[src/rtl/az_bus_if.sv]
// CPU-side bus interface: zero-wait scratchpad (SPM) decode plus a single-outstanding
// request/grant/ready external bus master with optional access timeout.
module az_bus_if #(
    parameter int unsigned           DATA_W     = 32,
    parameter int unsigned           ADDR_W     = 30,
    parameter int unsigned           SPM_TAG_W  = 16,
    parameter logic [SPM_TAG_W-1:0]  SPM_TAG    = '0,
    parameter int unsigned           SPM_ADDR_W = 12,
    parameter int unsigned           TIMEOUT    = 255
) (
    input  logic                  clk,
    input  logic                  reset,
    // CPU side
    input  logic                  cpu_as,
    input  logic                  cpu_rw,
    input  logic [ADDR_W-1:0]     cpu_addr,
    input  logic [DATA_W-1:0]     cpu_wr_data,
    output logic [DATA_W-1:0]     cpu_rd_data,
    output logic                  busy,
    output logic                  err,
    input  logic                  stall,
    input  logic                  flush,
    // Scratchpad memory
    output logic                  spm_as_,
    output logic                  spm_rw,
    output logic [SPM_ADDR_W-1:0] spm_addr,
    output logic [DATA_W-1:0]     spm_wr_data,
    input  logic [DATA_W-1:0]     spm_rd_data,
    // External bus
    output logic                  bus_reqn,
    input  logic                  bus_grntn,
    output logic                  bus_asn,
    output logic                  bus_rwn,
    output logic [ADDR_W-1:0]     bus_addr,
    output logic [DATA_W-1:0]     bus_wr_data,
    input  logic [DATA_W-1:0]     bus_rdata,
    input  logic                  bus_rdyn
);

    localparam int unsigned    CntW    = (TIMEOUT > 0) ? $clog2(TIMEOUT + 1) : 1;
    localparam logic [CntW-1:0] TmoLast = CntW'((TIMEOUT > 0) ? TIMEOUT - 1 : 0);

    typedef enum logic [1:0] {StIdle, StReq, StAccess, StStall} state_e;

    state_e              state_q, state_d;
    logic                bus_reqn_q, bus_reqn_d;
    logic                bus_asn_q, bus_asn_d;
    logic                bus_rwn_q, bus_rwn_d;
    logic [ADDR_W-1:0]   bus_addr_q, bus_addr_d;
    logic [DATA_W-1:0]   bus_wr_data_q, bus_wr_data_d;
    logic [DATA_W-1:0]   rd_buf_q, rd_buf_d;
    logic [CntW-1:0]     tmo_cnt_q, tmo_cnt_d;

    logic spm_hit;
    logic tmo_hit;

    assign spm_hit = (cpu_addr[ADDR_W-1 -: SPM_TAG_W] == SPM_TAG);
    // tmo_cnt_q counts prior unready ACCESS cycles, so this fires on ACCESS cycle TIMEOUT
    assign tmo_hit = (TIMEOUT != 0) && (tmo_cnt_q == TmoLast);

    // SPM data/address follow the CPU unconditionally; only the strobe is qualified
    assign spm_rw      = cpu_rw;
    assign spm_addr    = cpu_addr[SPM_ADDR_W-1:0];
    assign spm_wr_data = cpu_wr_data;

    assign bus_reqn    = bus_reqn_q;
    assign bus_asn     = bus_asn_q;
    assign bus_rwn     = bus_rwn_q;
    assign bus_addr    = bus_addr_q;
    assign bus_wr_data = bus_wr_data_q;

    always_comb begin
        state_d       = state_q;
        bus_reqn_d    = bus_reqn_q;
        bus_asn_d     = bus_asn_q;
        bus_rwn_d     = bus_rwn_q;
        bus_addr_d    = bus_addr_q;
        bus_wr_data_d = bus_wr_data_q;
        rd_buf_d      = rd_buf_q;
        tmo_cnt_d     = tmo_cnt_q;
        spm_as_       = 1'b1;
        cpu_rd_data   = '0;
        busy          = 1'b0;
        err           = 1'b0;

        unique case (state_q)
            StIdle: begin
                if (cpu_as && !flush) begin
                    if (spm_hit) begin
                        spm_as_     = 1'b0;
                        cpu_rd_data = spm_rd_data;
                    end else begin
                        busy          = 1'b1;
                        bus_reqn_d    = 1'b0;
                        bus_rwn_d     = cpu_rw;
                        bus_addr_d    = cpu_addr;
                        bus_wr_data_d = cpu_wr_data;
                        state_d       = StReq;
                    end
                end
            end
            StReq: begin
                busy = 1'b1;
                if (!bus_grntn) begin
                    bus_asn_d = 1'b0;
                    tmo_cnt_d = '0;
                    state_d   = StAccess;
                end
            end
            StAccess: begin
                bus_asn_d = 1'b1;
                if (!bus_rdyn) begin
                    // Completion has priority over a coincident timeout
                    cpu_rd_data = bus_rwn_q ? bus_rdata : '0;
                    bus_reqn_d  = 1'b1;
                    if (bus_rwn_q) begin
                        rd_buf_d = bus_rdata;
                    end
                    state_d = stall ? StStall : StIdle;
                end else if (tmo_hit) begin
                    err        = 1'b1;
                    bus_reqn_d = 1'b1;
                    state_d    = StIdle;
                end else begin
                    busy      = 1'b1;
                    tmo_cnt_d = tmo_cnt_q + 1'b1;
                end
            end
            StStall: begin
                cpu_rd_data = rd_buf_q;
                if (!stall) begin
                    state_d = StIdle;
                end
            end
            default: state_d = StIdle;
        endcase
    end

    always_ff @(posedge clk or posedge reset) begin
        if (reset) begin
            state_q       <= StIdle;
            bus_reqn_q    <= 1'b1;
            bus_asn_q     <= 1'b1;
            bus_rwn_q     <= 1'b1;
            bus_addr_q    <= '0;
            bus_wr_data_q <= '0;
            rd_buf_q      <= '0;
            tmo_cnt_q     <= '0;
        end else begin
            state_q       <= state_d;
            bus_reqn_q    <= bus_reqn_d;
            bus_asn_q     <= bus_asn_d;
            bus_rwn_q     <= bus_rwn_d;
            bus_addr_q    <= bus_addr_d;
            bus_wr_data_q <= bus_wr_data_d;
            rd_buf_q      <= rd_buf_d;
            tmo_cnt_q     <= tmo_cnt_d;
        end
    end

endmodule
[config.mk]
export PLATFORM = asap7
export DESIGN_NAME = az_bus_if
export DESIGN_NICKNAME = d
export VERILOG_FILES = /design/src/rtl/az_bus_if.sv
export SDC_FILE = /design/constraint.sdc
export NUM_CORES = 1
export LEC_CHECK = 0
export BUFFER_PORTS_ARGS = -buffer_cell BUFx2_ASAP7_75t_R
export CORE_ASPECT_RATIO = 1.1
export CORE_MARGIN = 1.5
export CORE_UTILIZATION = 53
export CORNER = BC
export DETAILED_ROUTE_END_ITERATION = 16
export GPL_ROUTABILITY_DRIVEN = 0
export GPL_TIMING_DRIVEN = 0
export PLACE_DENSITY_LB_ADDON = 0.12
export SLEW_MARGIN = 10
export SYNTH_ARGS = -nofsm -noshare
export SYNTH_HDL_FRONTEND = slang
export SYNTH_SLANG_ARGS = --single-unit
export TNS_END_PERCENT = 20
[constraint.sdc]
# times in ps, capacitances in fF
create_clock -name clk -period 828 [get_ports clk]
set_input_delay 0 -clock clk [delete_from_list [all_inputs] [get_ports clk]]
set_output_delay 0 -clock clk [all_outputs]
set_load 2 [all_outputs]
Word level (Yosys, flattened, before mapping)
Index checks and enable logic that the tools add are counted.
{"block": "totals", "regBits": 107, "in_bits": 134, "output_inout_bits": 145, "word_cells": 68}
{"block": "op_classes", "n_addsub": 1, "n_eq_ne": 11, "mux": 34, "bitwise_logic": 2, "reduce_logical": 12}
{"cell": "32-bit two-way mux", "n": 4}
{"cell": "32-bit case mux with 3 select lines", "n": 1}
{"cell": "8-bit two-way mux", "n": 3}
{"cell": "16-bit logical NOT", "n": 1}
{"cell": "8-bit case mux with 2 select lines", "n": 1}
{"cell": "1-bit two-way mux", "n": 14}
{"cell": "2-bit two-way mux", "n": 7}
{"cell": "2-bit != test (second input constant)", "n": 6}
{"cell": "8-bit by 1-bit adder with 8-bit output (second input constant)", "n": 1}
{"cell": "8-bit == test (second input constant)", "n": 1}
{"cell": "2-bit case mux with 4 select lines", "n": 1}
{"cell": "4-bit AND reduction", "n": 2}
{"cell": "3-bit AND reduction", "n": 2}
{"cell": "5-bit AND reduction", "n": 1}
{"cell": "2-bit == test (second input constant)", "n": 2}
{"cell": "1-bit case mux with 2 select lines", "n": 2}
{"cell": "2-bit nonzero test", "n": 2}
{"cell": "3-bit != test (second input constant)", "n": 1}
{"cell": "1-bit case mux with 3 select lines", "n": 1}
{"cell": "2-bit by 1-bit == test with 1-bit output (second input constant)", "n": 1}
{"cell": "2-bit logical NOT", "n": 1}
{"cell": "1-bit NOT", "n": 2}
{"cell": "2-bit AND reduction", "n": 1}
{"cell": "1-bit logical AND", "n": 1}
{"cell": "1-bit logical NOT", "n": 1}

Longest topological paths before layout
Gate-level depths: netlist of run 1.
{"block": "depth", "ltp_word": 4, "ltp_mapped": 8, "depth_no_buf": 5}

Least setup slack after synthesis of run 1
OpenSTA, ideal clock, no wires.
{"block": "synth_path", "path_type": "register to register", "start": "reg state_q[1]", "end": "reg tmo_cnt_q[4]", "setup_time_ps": 14.6, "arrival_ps": 177.0, "t_required_ps": 813.4, "path_slack_ps": 636.5, "stages_incl_launch_ff": 8, "path_buffers": 2, "synth_period_minus_slack_ps": 191.5, "path_cell_list": "DFFASRHQNx1 -> BUFx6f -> INVx4 -> OR3x1 -> BUFx6f -> AOI211x1 -> XNOR2x1 -> AND2x4"}
{"block": "synth_between", "elab_chain_len": 3, "elab_cells_between_ends": 8, "classes_between": "5 x eq/ne; 1 x mux; 2 x reduce/logical"}
{"element": "start: declaration", "line": "45", "rtl": "state_e state_q, state_d;"}
{"element": "start signal: assignment", "line": "141", "rtl": "state_q <= StIdle;"}
{"element": "start signal: assignment", "line": "150", "rtl": "state_q <= state_d;"}
{"element": "2-bit == test or 2-bit by 1-bit == test with 1-bit output (tied branches)", "line": "86", "rtl": "unique case (state_q)"}
{"element": "2-bit != test (no line) or 2-bit nonzero test (tied branches)"}
{"element": "4-bit AND reduction (no line)"}
{"element": "end signal: assignment", "line": "157", "rtl": "tmo_cnt_q <= tmo_cnt_d;"}
{"element": "end: declaration", "line": "52", "rtl": "logic [CntW-1:0] tmo_cnt_q, tmo_cnt_d;"}
Several ways; a longest one is shown, not always the timed one.
A chain may end at the register's enable or synchronous reset.

Final worst setup path of run 1
{"block": "layout_path", "start": "reg state_q[0]", "end": "out busy"}
{"block": "layout_between", "elab_chain_len": 2, "elab_cells_between_ends": 4, "classes_between": "2 x eq/ne; 1 x mux; 1 x reduce/logical"}
{"element": "2-bit == test, or another cell as far along", "line": "86"}
{"element": "1-bit case mux with 3 select lines (*)", "line": "86"}
{"element": "end: declaration", "line": "19", "rtl": "output logic busy,"}
Every way passes the cells marked *; elsewhere a longest branch is shown, timed or not.

==> flow_metrics.py, run 1 <==
metrics = {
    "power": {
        "powerDensity_nw_per_um2": 8470,
        "leakage_uw": 0.0773,
        "vdd_drop_max_mv": 2.72,
    },
    "drt": {
        "drtIter0Drc": 182,
        "drc": 0,
        "vias": 9556,
        "drtAntennaViolNets": 0,
        "routed_wl_mm": 3.41,
        "viasPerCell": 6.70,
        "dr_wl_m3_mm": 1.66,
        "m2Wirelength_um": 900,
        "wl_per_cell_um": 2.39,
        "wl_m4_um": 597,
        "dr.pass1.iters": 6,
    },
    "timing": {
        "whs_ps": 1.06,
        "setup_viol": 0,
        "drv_slew": 0,
        "rsz0062_at_grt": "no",
        "fin_ws_ps": 568,
        "skew_ps": 6.66,
        "max_slew_margin": 0.709,
        "period_minus_slack_ps": 260,
        "period_share": 0.314,
        "fmax_ghz": 3.85,
        "final.setup.tns_ps": 0,
        "worstMarginPinSlew_ps": 93.0,
        "finalHoldViolations": 0,
    },
    "layout": {
        "multi_input_area_um2": 29.8,
        "layout.cells.non_filler": 1427,
        "fin_util": 0.919,
        "fillers": 462,
        "seq_area_um2": 40.6,
        "fin_nets": 1462,
        "drive_above_1_share": 0.677,
        "final_cell_mix": "693 x BUFx2, 107 x DFFASRHQNx1, 107 x TIEHIx1",
        "syn2layout_area_growth_pct": 68.3,
        "diodes": 0,
        "final_common_cell": "BUFx2",
    },
    "worst_setup_path": {
        "reg2reg_depth": 9,
        "path_class": "flop to output port",
        "critPathArrivalTime_ps": 260,
        "path_max_fanout": 10,
        "critPathLaunchType": "flop",
        "end_kind": "output port",
        "critPathRequiredTime_ps": 828,
    },
    "cts": {
        "clk_pin_slew_ps": 23,
        "clockBufferDepth": 2,
        "postCtsResizedCells": 0,
        "cts_tree": "built",
        "cts_sinks": 107,
        "numCtsBuffers": 9,
        "cts_htree_levels": 3,
        "clk_latency_ps": 53,
        "cts-root-buf": "BUFx4",
    },
    "yosys": {
        "synth_compound_area_frac": 0.219,
        "postSynthCellCount": 578,
        "synth_comb_area_leader": "compound AO/OA/AOI/OAI gates",
        "synthAdderAreaFrac": 0,
        "syn_area_um2": 82.0,
        "synth_cell_type_count": 29,
        "ys_seq_area_frac": 0.495,
        "yosys.area_share.simple": 0.141,
        "yosysWarnings": 1,
        "synth_xor_area_frac": 0.00409,
        "synth.avg_cell_area_um2": 0.142,
        "ys_ff_latch": 107,
    },
    "global_route": {
        "grt_max_degree": 54,
        "grt.total_usage": 0.139,
        "grt_pass1_vias": 7750,
        "grt.overflow.total": 0,
        "grt_pass1_wl_mm": 4.21,
    },
    "job": {
        "maxCapViolCount": 0,
    },
    "min_path": {
        "min_path_cells": 5,
        "hold_path_class": "input pin to flop",
    },
    "floorplan": {
        "die_h_um": 16.0,
        "ioPinCount": 279,
        "fp-row-count": 47,
        "fp.dieW_um": 14.9,
        "core_um2": 150,
        "die_area_um2": 238,
        "start_util": 0.546,
    },
    "placement": {
        "dp_slack_ps": 627,
        "dp_hpwl_mm": 1.72,
        "io_buffers": 278,
        "place_inst": 1058,
    },
    "status": {
        "status": "complete, no violations",
    },
}
==> worst max-delay path, cell delays in order (launching register included) <==
cell	delay, ps
DFFASRHQNx1	45
BUFx6f	18
NAND2x1	11
OR3x1	27
AO21x1	20
BUFx6f	19
BUFx12f	17
OA211x2	28
INVx2	5
BUFx2	15
==> state kept, by name, summed over array words and instances, names as in the netlist <==
name	flops
state_q	2
bus_asn	1
rd_buf_q	32
bus_rwn	1
bus_wr_data	32
tmo_cnt_q	8
bus_addr	30
bus_reqn	1
==> worst paths after layout <==
path | start | to | slack, ps
max | state_q[0]$_DFFE_PP0P_ | busy | 568
min | cpu_addr[19] | bus_addr[19]$_DFFE_PP0P_ | 1
max reg2reg | state_q[0]$_DFFE_PP0P_ | bus_addr[27]$_DFFE_PP0P_ | 604
min reg2reg | tmo_cnt_q[3]$_DFFE_PP0P_ | tmo_cnt_q[3]$_DFFE_PP0P_ | 44
max in group asynchronous | reset | bus_rwn$_DFFE_PP1P_ | 723
min in group asynchronous | reset | rd_buf_q[18]$_DFFE_PP0P_ | 3
==> synth_stat cells <==
| cell | n | area (µm²) |
|---|---|---|
| BUFx12f | 1 | 0.262 |
| DFFASRHQNx1 | 107 | 40.6 |
| AND2x4 | 1 | 0.146 |
| AND2x2 | 4 | 0.350 |
| AO222x2 | 32 | 5.60 |
| BUFx4f | 5 | 0.583 |
| XOR2x2 | 1 | 0.160 |
| TIEHIx1 | 1 | 0.0437 |
| BUFx2 | 60 | 4.37 |
| OR3x1 | 7 | 0.612 |
| NOR2x1 | 7 | 0.612 |
| AOI22x1 | 1 | 0.146 |
| OA21x2 | 101 | 10.3 |
| INVx2 | 1 | 0.0583 |
| AO221x1 | 1 | 0.146 |
| OR4x1 | 5 | 0.510 |
| XNOR2x1 | 1 | 0.175 |
| BUFx3 | 5 | 0.437 |
| AO21x1 | 5 | 0.437 |
| OAI21x1 | 2 | 0.233 |
| AOI21x1 | 4 | 0.467 |
| NAND2x1 | 68 | 5.95 |
| OR2x2 | 32 | 2.80 |
| AOI211x1 | 2 | 0.350 |
| AND3x1 | 7 | 0.612 |
| BUFx6f | 7 | 1.02 |
| OA211x2 | 2 | 0.233 |
| INVx4 | 1 | 0.0875 |
| INVx1 | 107 | 4.68 |
==> layout make-up <==
cell class / instances / area share
Clock inverter: 2 / 0.00137
Clock buffer: 14 / 0.0124
Tie cell: 107 / 0.0339
Inverter: 109 / 0.0352
Multi-Input combinational cell: 283 / 0.216
Buffer: 78 / 0.0484
Timing Repair Buffer: 633 / 0.338
Sequential cell: 107 / 0.294
Tap cell: 94 / 0.0199
==> cells by family after synthesis <==
| family | after synthesis |
|---|---|
| buffers and inverters | 187 |
| other | 1 |
| DFF | 107 |
| and+or+nand+nor | 131 |
| xor gates and xnor gates | 2 |
| AOI/OAI and AO/OA | 150 |
==> report_power, final <==
group          internal [µW]  switching (µW)  total [µW]
sequential               333            66.1         399
clock                   52.7            67.6         120
combinational            357             292         649
==> what timing repair did <==
action	CTS	global route
setup buffers	0	0
hold buffers	217	136
hold endpoints to repair	160	89
==> metrics by stage <==
stage | power (µW) | cell area (µm²)
5_1_grt | 1190 | 138
3_3_place_gp | 905 | 110
4_1_cts | 1100 | 128
2_1_floorplan | 760 | 86.6
6_report | 1170 | 138
3_5_place_dp | 908 | 110
==> layer usage <==
layer	part of all wire	vias up	global-route usage
M7	0	-	0
M6	0	0	0
M5	0.074	2	0.0568
M4	0.18	227	0.0585
M3	0.49	1252	0.283
M2	0.26	4858	0.281
M1	-	3217	-
(Power assumes the default switching activity.)
==> inputs of run 2 (changes only) <==
Settings changed: CORE_UTILIZATION 53 to 45.
Clock period 828 ps to 233 ps, I/O delays scaled along.
==> run 2 against run 1 <==
Compared with the run above: combinational power grew to 3.6 times the previous value; die area increased by 14%; non-clock buffer count grew 22; sequential share of layout area fell by 0.80 points; clock power grew to 3.2 times the previous value; clock skew shrank 2.6 ps; wire length shrank 16%; core utilization down 12 points.
==> flow_metrics.py, run 2 (synthesis results as in run 1) <==
metrics = {
    "timing": {
        "finalHoldViolations": 0,
        "max_slew_margin": 0.685,
        "skew_ps": 4.10,
        "fmax_ghz": 4.30,
        "period_share": 0.999,
        "final.setup.tns_ps": 0,
        "period_minus_slack_ps": 233,
        "setup_viol": 0,
        "fin_ws_ps": 0.327,
        "drv_slew": 0,
        "worstMarginPinSlew_ps": 101,
        "rsz0062_at_grt": "yes",
    },
    "power": {
        "internal-power_uw": 2650,
        "seqPwrFrac": 0.339,
        "clock_power_share": 0.094,
        "powerDensity_nw_per_um2": 29000,
        "sw_frac_of_total": 0.354,
        "p_comb_frac": 0.567,
        "totalPowerFinal_uw": 4110,
        "leakage_uw": 0.0815,
        "p_switching_uw": 1450,
        "vdd_drop_max_mv": 8.53,
    },
    "drt": {
        "vias": 8799,
        "drtAntennaViolNets": 0,
        "viasPerCell": 6.03,
        "dr_wl_m3_mm": 1.49,
        "m2Wirelength_um": 827,
        "routed_wl_mm": 2.85,
        "dr.pass1.iters": 4,
        "drc": 0,
        "wl_m4_um": 392,
        "drtIter0Drc": 158,
        "wl_per_cell_um": 1.95,
    },
    "placement": {
        "placed_area_um2": 111,
        "io_buffers": 278,
        "dp_hpwl_mm": 1.72,
        "dp_slack_ps": 31.4,
    },
    "cts": {
        "cts_tree": "built",
        "clk_pin_slew_ps": 22,
        "cts_sinks": 107,
        "clk_latency_ps": 51,
        "numCtsBuffers": 9,
        "cts_htree_levels": 3,
        "cts-root-buf": "BUFx4",
        "clockBufferDepth": 2,
    },
    "global_route": {
        "grt_max_degree": 55,
        "grt.total_usage": 0.105,
        "grt.overflow.total": 0,
        "grt_pass1_wl_mm": 3.70,
        "grt_pass1_vias": 7484,
    },
    "floorplan": {
        "fp-row-count": 51,
        "die_h_um": 17.2,
        "fp.dieW_um": 15.9,
        "ioPinCount": 279,
        "die_area_um2": 272,
        "core_um2": 177,
        "start_util": 0.463,
    },
    "layout": {
        "fin_nets": 1485,
        "syn2layout_area_growth_pct": 73.0,
        "final_common_cell": "BUFx2",
        "fillers": 782,
        "final_area_um2": 142,
        "final_cell_mix": "666 x BUFx2, 107 x DFFASRHQNx1, 107 x TIEHIx1",
        "drive_above_1_share": 0.686,
        "diodes": 0,
    },
    "worst_setup_path": {
        "end_kind": "output port",
        "path_class": "flop to output port",
        "critPathRequiredTime_ps": 233,
        "path_max_fanout": 6,
        "r2r_setup_slack_ps": 4,
        "critPathArrivalTime_ps": 233,
        "critPathLaunchType": "flop",
    },
    "status": {
        "status": "complete, no violations",
    },
    "min_path": {
        "hold_path_class": "input pin to flop",
    },
    "job": {
        "maxCapViolCount": 0,
    },
}
run 2: through the flow:
step,cells,hold slack (ps),util
2_1_floorplan,684,4.88,-
3_3_place_gp,1064,16.5,0.621
3_5_place_dp,1066,16.6,0.624
4_1_cts,1308,-28.4,0.732
5_1_grt,1458,1.34,0.801
6_report,1458,2.53,0.801
run 2: power groups by stage:
| stage | Clock (µW) | Sequential, µW | Combinational, µW |
|---|---|---|---|
| 6_report | 387 | 1390 | 2330 |
| 5_1_grt | 404 | 1410 | 2420 |
| 3_3_place_gp | 0 | 1400 | 1820 |
| 3_5_place_dp | 0 | 1400 | 1830 |
| 4_1_cts | 384 | 1380 | 2160 |
| 2_1_floorplan | 0 | 1380 | 1310 |
run 2: worst max-delay path: stages, from the launching register on:
cell and delay, ps:
DFFASRHQNx1 46, BUFx6f 17, INVx5 8, NAND2x2 9, INVx2 6, AND3x1 14
BUFx6f 17, BUFx3 17, AO222x2 28, BUFx2 17
run 2: timing repair:
| action | in CTS | in global routing |
|---|---|---|
| endpoints found under the hold margin | 213 | 97 |
| resized for setup | 16 | 54 |
| hold buffers | 219 | 142 |
| cloned | 0 | 4 |
| pin swaps | 3 | 6 |
| setup endpoints to repair | 33 | 85 |
| setup buffers | 8 | 5 |
run 2: layout make-up:
type	count	area, µm²	area share
Tie cell	107	4.68	0.0330
Buffer	76	7.25	0.0511
Inverter	109	4.88	0.0345
Clock buffer	10	1.09	0.00771
Multi-Input combinational cell	284	30.1	0.212
Tap cell	102	2.97	0.0210
Clock inverter	6	0.977	0.00689
Timing Repair Buffer	657	49.2	0.347
Sequential cell	107	40.6	0.286
run 2: worst paths after layout:
check	cells after the start	endpoint	startpoint
min	6	state_q[0]$_DFFE_PP0P_	stall
min in group asynchronous	6	rd_buf_q[3]$_DFFE_PP0P_	reset
max	9	cpu_rd_data[2]	state_q[1]$_DFFE_PP0P_
max in group asynchronous	6	bus_reqn$_DFFE_PP1P_	reset
min reg2reg	1	bus_reqn$_DFFE_PP1P_	bus_reqn$_DFFE_PP1P_
max reg2reg	9	bus_addr[7]$_DFFE_PP0P_	state_q[1]$_DFFE_PP0P_
run 2: per-layer routing:
metal / part of all wire / track usage
M7: 0 / 0
M6: 0 / 0
M5: 0.049 / 0.0463
M4: 0.14 / 0.0479
M3: 0.52 / 0.207
M2: 0.29 / 0.214
==> inputs of run 3 (changes only) <==
Settings changed: REMOVE_ABC_BUFFERS from default to 1.
==> run 3 against run 2 <==
Compared with the run above: the run now ends with negative setup slack unresolved; cell count decreased by 4.9%; non-clock buffer count is 80 lower; flip-flop and latch count unchanged.
==> flow_metrics.py, run 3 (synthesis results as in run 1) <==
metrics = {
    "drt": {
        "drc": 0,
        "wl_per_cell_um": 2.04,
        "viasPerCell": 6.11,
        "routed_wl_mm": 2.82,
        "vias": 8462,
        "wl_m4_um": 423,
        "drtAntennaViolNets": 0,
        "drtIter0Drc": 206,
        "dr.pass1.iters": 4,
        "m2Wirelength_um": 854,
        "dr_wl_m3_mm": 1.41,
    },
    "global_route": {
        "grt_pass1_wl_mm": 3.65,
        "grt_max_degree": 74,
        "grt_pass1_vias": 7198,
        "grt.overflow.total": 0,
        "grt.total_usage": 0.103,
    },
    "timing": {
        "fin_ws_ps": -3.70,
        "rsz0062_at_grt": "yes",
        "whs_ps": 2.03,
        "drv_slew": 0,
        "skew_ps": 3.83,
        "period_share": 1.02,
        "finalHoldViolations": 0,
        "setup_viol": 2,
        "max_slew_margin": 0.701,
        "worstMarginPinSlew_ps": 95.7,
        "period_minus_slack_ps": 237,
        "fmax_ghz": 4.22,
    },
    "floorplan": {
        "die_area_um2": 272,
        "core_um2": 177,
        "ioPinCount": 279,
        "fp-row-count": 51,
        "start_util": 0.463,
        "fp.dieW_um": 15.9,
        "die_h_um": 17.2,
    },
    "min_path": {
        "hold_path_class": "input pin to flop",
        "hold_start": "cpu_addr[23]",
    },
    "layout": {
        "final_common_cell": "BUFx2",
        "diodes": 0,
        "fin_util": 0.769,
        "layout.cells.non_filler": 1386,
        "fin_nets": 1413,
        "final_cell_mix": "622 x BUFx2, 107 x DFFASRHQNx1, 107 x TIEHIx1",
        "drive_above_1_share": 0.674,
        "fillers": 738,
        "syn2layout_area_growth_pct": 66.1,
    },
    "worst_setup_path": {
        "critPathLaunchType": "flop",
        "reg2reg_from": "state_q[1]$_DFFE_PP0P_",
        "critPathArrivalTime_ps": 274,
        "critPathLaunch": "state_q[1]$_DFFE_PP0P_",
        "path_class": "flop to flop",
        "critPathRequiredTime_ps": 270,
        "end_kind": "flop",
        "path_max_fanout": 37,
    },
    "power": {
        "vdd_drop_max_mv": 8.88,
        "leakage_uw": 0.0752,
        "powerDensity_nw_per_um2": 29100,
        "totalPowerFinal_uw": 3960,
    },
    "cts": {
        "clk_pin_slew_ps": 23,
        "cts_tree": "built",
        "cts_htree_levels": 3,
        "numCtsBuffers": 9,
        "clockBufferDepth": 2,
        "cts-root-buf": "BUFx4",
        "cts_sinks": 107,
        "clk_latency_ps": 50,
    },
    "status": {
        "violations": "negative setup slack",
        "status": "complete, but fails checks",
    },
    "job": {
        "maxCapViolCount": 0,
    },
    "placement": {
        "dp_hpwl_mm": 1.58,
        "io_buffers": 278,
        "dp_slack_ps": -60.4,
        "place_inst": 991,
    },
}
-- run 3: cell types whose count changed in the layout (fill, tap and decap cells not counted), sizes merged --
cell     change
CKINVDC      -2
NOR2         +3
AO21         +1
AND3         +4
BUF         -76
INV          -2
-- run 3: final timing paths --
check | to | slack, ps | cells past startpoint
setup / recovery | bus_wr_data[2]$_DFFE_PP0P_ | -4 | 8
hold / removal | bus_addr[23]$_DFFE_PP0P_ | 2 | 5
setup reg to reg | bus_wr_data[2]$_DFFE_PP0P_ | -4 | 8
hold reg to reg | bus_reqn$_DFFE_PP1P_ | 39 | 1
max in group asynchronous | bus_rwn$_DFFE_PP1P_ | 130 | 8
min in group asynchronous | bus_wr_data[7]$_DFFE_PP0P_ | 14 | 7
-- run 3: where the power goes --
part	internal (µW)	switching [µW]
sequential	1180	210
clock	191	225
combinational	1180	966
total	2560	1400
-- run 3: metal layers --
layer | GRT usage | vias to the layer above
M1 | - | 3133
M3 | 0.204 | 750
M2 | 0.217 | 4416
M5 | 0.0393 | 2
M7 | 0 | -
M6 | 0 | 0
M4 | 0.0448 | 161
-- run 3: what timing repair did --
| item | CTS | global route |
|---|---|---|
| gates resized for setup | 8 | 29 |
| cloned | 6 | 4 |
| hold endpoints to repair | 206 | 93 |
| hold buffers | 206 | 153 |
| setup buffers | 9 | 2 |
| setup endpoints to repair | 118 | 85 |
| pin swaps | 3 | 17 |
-- run 3: final cells by class --
| cell class | instances | area (µm²) | share of cell area |
|---|---|---|---|
| timing repair buffer | 653 | 49.4 | 0.363 |
| clock buffer | 14 | 1.75 | 0.0129 |
| multi-input combinational | 292 | 31.7 | 0.233 |
| tie | 107 | 4.68 | 0.0344 |
| tap | 102 | 2.97 | 0.0219 |
| sequential | 107 | 40.6 | 0.298 |
| inverter | 109 | 4.88 | 0.0359 |
| clock inverter | 2 | 0.175 | 0.00129 |
-- run 3: worst max-delay path, stage by stage, from the launching register on --
cell         delay (ps)
DFFASRHQNx1          45
BUFx6f               17
NAND2x2               8
OR3x2                28
AO21x2               23
BUFx16f              19
BUFx16f              21
NAND2x1              21
OA21x2               19
-- run 3: per-stage QoR --
stage	TNS, ps	area (µm²)
2_1_floorplan	-17937	79.9
3_3_place_gp	-26716	103
3_5_place_dp	-2891	105
4_1_cts	-54.2	123
5_1_grt	-128	136
6_report	-6.82	136
